File: config.mk
export PLATFORM = ihp-sg13g2
export DESIGN_NAME = scaler_chain
export DESIGN_NICKNAME = d
export VERILOG_FILES = /design/src/rtl/scaler_pkg.sv /design/src/rtl/scaler_wdog.sv /design/src/rtl/scaler_chain.sv
export SDC_FILE = /design/constraint.sdc
export NUM_CORES = 1
export LEC_CHECK = 0
export BUFFER_PORTS_ARGS = -buffer_cell sg13g2_buf_4
export CAP_MARGIN = 20
export CORE_ASPECT_RATIO = 2
export CORE_MARGIN = 25
export CORE_UTILIZATION = 47
export DETAILED_ROUTE_END_ITERATION = 10
export PLACE_DENSITY = 0.78
export SYNTH_ARGS = -nofsm -noshare
export SYNTH_HDL_FRONTEND = slang
export SYNTH_SLANG_ARGS = --single-unit
File: constraint.sdc
create_clock -name SIM_CLK -period 1.1 [get_ports SIM_CLK]
set_input_delay 0.22 -clock SIM_CLK [delete_from_list [all_inputs] [get_ports SIM_CLK]]
set_output_delay 0.22 -clock SIM_CLK [all_outputs]
set_load 0.03 [all_outputs]
File: src/rtl/scaler_pkg.sv
// Shared constants for the AGC scaler divider chain and its consumers.
// Optional watchdog alarm is enabled with SCALER_WDOG_EN.
package scaler_pkg;

  localparam int unsigned NSTAGES_DEFAULT     = 32;
  localparam int unsigned WDOG_CYCLES_DEFAULT = 4096;

  // Stage indices into FS/FA/FB: bit i is stage FS(i+2).
  localparam int unsigned F07_IDX = 5;
  localparam int unsigned F10_IDX = 8;
  localparam int unsigned F17_IDX = 15;

  // Bits needed to hold 0..value-1, never less than 1.
  function automatic int unsigned clog2(input int unsigned value);
    int unsigned res;
    res = 0;
    for (int unsigned v = value - 1; v > 0; v = v >> 1) res++;
    return (res == 0) ? 1 : res;
  endfunction

endpackage

File: src/rtl/scaler_wdog.sv
// Scaler-fail watchdog: counts idle SIM_CLK cycles between FS01 edges and
// raises a sticky alarm. Only compiled when SCALER_WDOG_EN is defined.
`ifdef SCALER_WDOG_EN
module scaler_wdog
  import scaler_pkg::*;
#(
  parameter int unsigned WDOG_CYCLES = WDOG_CYCLES_DEFAULT
) (
  input  logic clk,
  input  logic rst_n,
  input  logic tick,
  input  logic hold,
  output logic alarm
);

  localparam int unsigned W     = clog2(WDOG_CYCLES);
  localparam logic [W-1:0] LIMIT = W'(WDOG_CYCLES - 1);
  localparam logic [W-1:0] ONE   = W'(1);

  logic [W-1:0] idle_cnt;

  always_ff @(posedge clk or negedge rst_n) begin
    if (!rst_n) begin
      idle_cnt <= '0;
      alarm    <= 1'b0;
    end else begin
      // Saturate at the limit so a long outage cannot wrap and hide.
      if (hold || tick) idle_cnt <= '0;
      else if (idle_cnt != LIMIT) idle_cnt <= idle_cnt + ONE;
      if (idle_cnt == LIMIT) alarm <= 1'b1;
    end
  end

endmodule
`endif

File: src/rtl/scaler_chain.sv
// Synchronous AGC scaler divider chain: counts FS01_n falling edges and emits
// stage levels plus one-cycle set/reset pulses. Watchdog via SCALER_WDOG_EN.
module scaler_chain
  import scaler_pkg::*;
#(
  parameter int unsigned NSTAGES     = NSTAGES_DEFAULT,
  parameter int unsigned WDOG_CYCLES = WDOG_CYCLES_DEFAULT
) (
  input  logic               SIM_CLK,
  input  logic               SIM_RST,
  input  logic               FS01_n,
  input  logic               SCLHOLD,
  output logic [NSTAGES-1:0] FS,
  output logic [NSTAGES-1:0] FA,
  output logic [NSTAGES-1:0] FB,
  output logic               SCLWRAP,
  output logic               SCAFAL
);

  if (NSTAGES < 1 || WDOG_CYCLES < 2) begin : g_bad_cfg
    $error("scaler_chain: NSTAGES must be >= 1 and WDOG_CYCLES >= 2");
  end

  localparam logic [NSTAGES-1:0] STEP = NSTAGES'(1);

  logic [NSTAGES-1:0] count;
  logic [NSTAGES-1:0] count_next;
  logic               fs01_n_q;
  logic               armed;
  logic               tick;

  // armed blocks the first clock after reset, so a line already low at
  // release is not taken as a fresh falling edge.
  assign tick       = armed & fs01_n_q & ~FS01_n & ~SCLHOLD;
  assign count_next = count + STEP;
  assign FS         = count;

  // NOTE: non-blocking assignments make every flipping stage and its pulse
  // derive from the same pre-edge count, giving a ripple-free carry.
  always_ff @(posedge SIM_CLK or negedge SIM_RST) begin
    if (!SIM_RST) begin
      fs01_n_q <= 1'b1;
      armed    <= 1'b0;
      count    <= '0;
      FA       <= '0;
      FB       <= '0;
      SCLWRAP  <= 1'b0;
    end else begin
      fs01_n_q <= FS01_n;
      armed    <= 1'b1;
      if (tick) begin
        count   <= count_next;
        FA      <= ~count & count_next;
        FB      <= count & ~count_next;
        SCLWRAP <= &count;
      end else begin
        FA      <= '0;
        FB      <= '0;
        SCLWRAP <= 1'b0;
      end
    end
  end

`ifdef SCALER_WDOG_EN
  scaler_wdog #(
    .WDOG_CYCLES(WDOG_CYCLES)
  ) u_wdog (
    .clk  (SIM_CLK),
    .rst_n(SIM_RST),
    .tick (tick),
    .hold (SCLHOLD),
    .alarm(SCAFAL)
  );
`else
  assign SCAFAL = 1'b0;
`endif

endmodule

==> key figures <==
Timing
  – Final hold viol count: 0
  – Sum of negative setup slack: -2.90 ns
  – Clock period minus final worst setup slack: 1.25 ns
  – Fmax achieved: 0.801 GHz
  – Number of max-slew violations in the final report: 0
  – Worst Slack Setup Final: -0.148 ns
  – RSZ-0062 raised after global routing: yes
  – Largest clock skew in the final design: 0.00805 ns
  – Final setup vio count: 46
  – Worst-Margin Slew: 0.221 ns
  – Post-route clock period utilization: 1.13
  – Max-fanout violation count: 1
  – Worst slew margin: 0.912

Power and ir drop
  – Total power divided by cell area: 847 nW/um^2
  – Final total power: 8.66 mW
  – Sequential Power Share: 0.570
  – Internal power summed over all cells: 7.31 mW
  – Relative contribution of the clock network to total power: 0.381
  – Leakage: 337 nW
  – Switching power: 1.35 mW
  – Proportion of total power due to net switching: 0.156
  – Part of the power in combinational logic: 0.049
  – Maximum vdd drop: 7340 uV

Yosys
  – Synthesized cell area: 6670 um^2
  – Post-synthesis register bit count: 98
  – Number of warnings reported in the yosys synthesis log: 1
  – Largest cells by area after synthesis: sg13g2_dfrbpq_1, sg13g2_xnor2_1, sg13g2_xor2_1, sg13g2_nor4_2, sg13g2_nand4_1
  – Post-synth top area cell: sg13g2_dfrbpq_1
  – Post-synth cell types: 25
  – Mapped Cells: 273
  – Proportion of netlist area held by the largest area contributor: 0.720
  – Net count after synthesis: 277
  – Mean instance size in the synthesized netlist: 24.4 um^2
  – Sequential element share of the synthesized area: 0.720

Placement
  – Worst slack after detailed placement: -0.114 ns
  – Post-DP HPWL: 11200 um
  – Count of placed standard cells including taps: 454
  – Port buffer count: 100
  – RD Place Congestion: 0.551

Layout
  – Share of post-route cells with drive strength above 1: 0.423
  – Number of standard cells in the final layout excluding fillers: 520
  – Final layout net count: 512
  – P&R area growth vs syn: 53.2%
  – Total inserted antenna cells: 0
  – Post-layout utilization of the core: 0.736

Clock network
  – Hold buffer count at cts: 0
  – Sinks on Clock Net: 98
  – Clock slew seen by the registers of the worst setup and hold paths: 0.03 ns
  – Max Buffers Root-to-Sink: 2
  – Level count of the clock H-tree: 4
  – Clock insertion delay at the later pin of the skew report: 0.30 ns
  – Number of buffers inserted during clock tree synthesis: 17
  – Cell at the root of the clock tree: sg13g2_buf_8
  – CTS tree: built

Global route
  – Largest net degree at the start of global routing: 17
  – Final global-route overflow total: 0
  – Antenna violations before repair: 0
  – Overall global routing resource usage: 0.0721
  – Global-route wire length before repair: 22300 um
  – Vias in the first global route: 2874

Floorplanning
  – Die Ht: 218 um
  – Starting Density: 0.480
  – Well-Tap Cells: 0
  – Core Box Area: 13900 um^2
  – Width of the chip: 134 um
  – Num ports: 102
  – Total number of placement rows: 44
  – Area enclosed by the die boundary: 29300 um^2

Run status
  – Outcome: complete, but fails checks
  – Violations in the final reports: fanout limit, setup timing

Drt
  – Final Routed Wirelength: 16700 um
  – DRC violations left: 0
  – Vias: 3022
  – Wire length per cell: 32.2 um
  – Initial DRC count: 236
  – Number of detailed-route iterations in the first pass: 4
  – Residual antenna-violating net count after detailed routing: 0
  – Average via count per standard cell: 5.81

Critical path
  – Data required time at the worst endpoint: 1.27 ns
  – Worst setup path startpoint: FS[11]
  – Sort of element at the end of the critical path: register
  – Capturing point of the worst reg2reg path: FA[31]
  – CP Capture Point: FA[31]
  – Reg-to-reg critical path startpoint: FS[11]
  – Critical path class: reg2reg
  – Signal arrival time at the worst endpoint: 1.42 ns
  – Worst reg-to-reg path cell count: 6
  – Crit path launch type: register
  – Flop2flop setup slack: -0.15 ns
  – Biggest fanout along the worst timing path: 3

Job
  – Max-cap violations: 0

Worst hold path
  – HP Class: in2reg
==> through the flow <==
stage,hold WS [ns],instance area [um^2]
after floorplan,0.271,6740
after global placement,0.266,8800
after detailed placement,0.275,8800
after CTS,0.0423,9920
after global routing,0.0387,10200
final,0.0591,10200
==> kinds of logic after synthesis <==
kind of cell | after synthesis | share of synthesized area
buffers and inverters | 28 | 0.0316
xor gates and xnor gates | 32 | 0.0697
DFF | 98 | 0.720
and+or+nand+nor | 113 | 0.177
other | 2 | 0.00218
==> how the worst min path moves through the flow <==
stage	depth (start not counted)	slack, ns	endpoint	start
global route	2	0.04	fs01_n_q	FS01_n
floorplan	1	0.27	fs01_n_q	FS01_n
detailed placement	1	0.27	FA[26]	FS[26]
finish	2	0.06	fs01_n_q	FS01_n
global placement	1	0.27	FA[26]	FS[26]
CTS	2	0.04	fs01_n_q	FS01_n
==> power by group through the flow <==
stage | Sequential [mW] | Combinational (mW) | Clock, mW
finish | 4.94 | 0.422 | 3.30
global route | 4.94 | 0.455 | 3.47
CTS | 4.94 | 0.380 | 3.31
detailed placement | 4.98 | 0.376 | 0
global placement | 4.98 | 0.370 | 0
floorplan | 5.08 | 0.0454 | 0
==> layout by cell type, fill, tap and decap left out <==
| cell | count |
|---|---|
| sg13g2_inv_2 | 2 |
| sg13g2_or2_2 | 1 |
| sg13g2_nand2b_1 | 1 |
| sg13g2_tielo | 1 |
| sg13g2_and4_1 | 6 |
| sg13g2_xnor2_1 | 16 |
| sg13g2_tiehi | 1 |
| sg13g2_buf_8 | 7 |
| sg13g2_xor2_1 | 16 |
| sg13g2_nor2_2 | 9 |
| sg13g2_nand3_1 | 7 |
| sg13g2_nor2_1 | 10 |
| sg13g2_and4_2 | 1 |
| sg13g2_nor2b_2 | 1 |
| sg13g2_nor4_2 | 14 |
| sg13g2_nand4_1 | 13 |
| sg13g2_buf_1 | 84 |
| sg13g2_and2_1 | 7 |
| sg13g2_dfrbpq_1 | 74 |
| sg13g2_and3_1 | 4 |
| sg13g2_nor2b_1 | 8 |
| sg13g2_or3_1 | 3 |
| sg13g2_nand2_2 | 4 |
| sg13g2_nor3_2 | 7 |
| sg13g2_dfrbpq_2 | 24 |
| sg13g2_and3_2 | 1 |
| sg13g2_inv_1 | 33 |
| sg13g2_nor3_1 | 5 |
| sg13g2_buf_2 | 25 |
| sg13g2_nand2_1 | 8 |
| sg13g2_buf_4 | 106 |
| sg13g2_or2_1 | 3 |
| sg13g2_buf_16 | 18 |
==> worst max-delay path: stages (launching register included) <==
cell and delay, ns:
sg13g2_dfrbpq_2 0.19, sg13g2_and4_1 0.20, sg13g2_nand3_1 0.15, sg13g2_buf_1 0.11
sg13g2_nor4_2 0.19, sg13g2_buf_2 0.14, sg13g2_and4_1 0.17
==> final cells by class <==
cell class | instances | area (um^2)
clock buffer | 17 | 749
multi-input combinational | 145 | 1810
clock inverter | 14 | 76.2
fill | 523 | 3670
timing repair buffer | 223 | 2610
sequential | 98 | 4840
tie | 2 | 14.5
inverter | 21 | 118
==> metal layers <==
metal   vias to the layer above  wire length (um)  track usage
Metal2                     1427             10000        0.216
Metal3                      115              5610       0.0863
Metal5                        -                 0            0
Metal4                        0              1100     0.000466
Metal1                     1480                 -            -
==> flip-flops by register name, summed over array words and instances (netlist names) <==
register	flops
FA	32
FB	32
FS	32
armed	1
fs01_n_q	1
==> cells in the mapped netlist (all sizes together) <==
library cell / number
nand2: 12
tiehi: 1
and2: 7
nor4: 14
or3: 3
nor2: 19
tielo: 1
buf: 7
or2: 4
nor2b: 9
nand4: 13
nand3: 7
and4: 7
xnor2: 16
and3: 5
dfrbpq: 98
xor2: 16
nor3: 12
nand2b: 1
inv: 21
==> what timing repair did <==
| item | 4_1_cts | 5_1_grt |
|---|---|---|
| resized for setup | 20 | 34 |
| endpoints found under the setup margin | 45 | 72 |
| pin swaps | 18 | 39 |
| setup buffers | 21 | 17 |
Note: power is estimated with default switching activity, not from simulation.
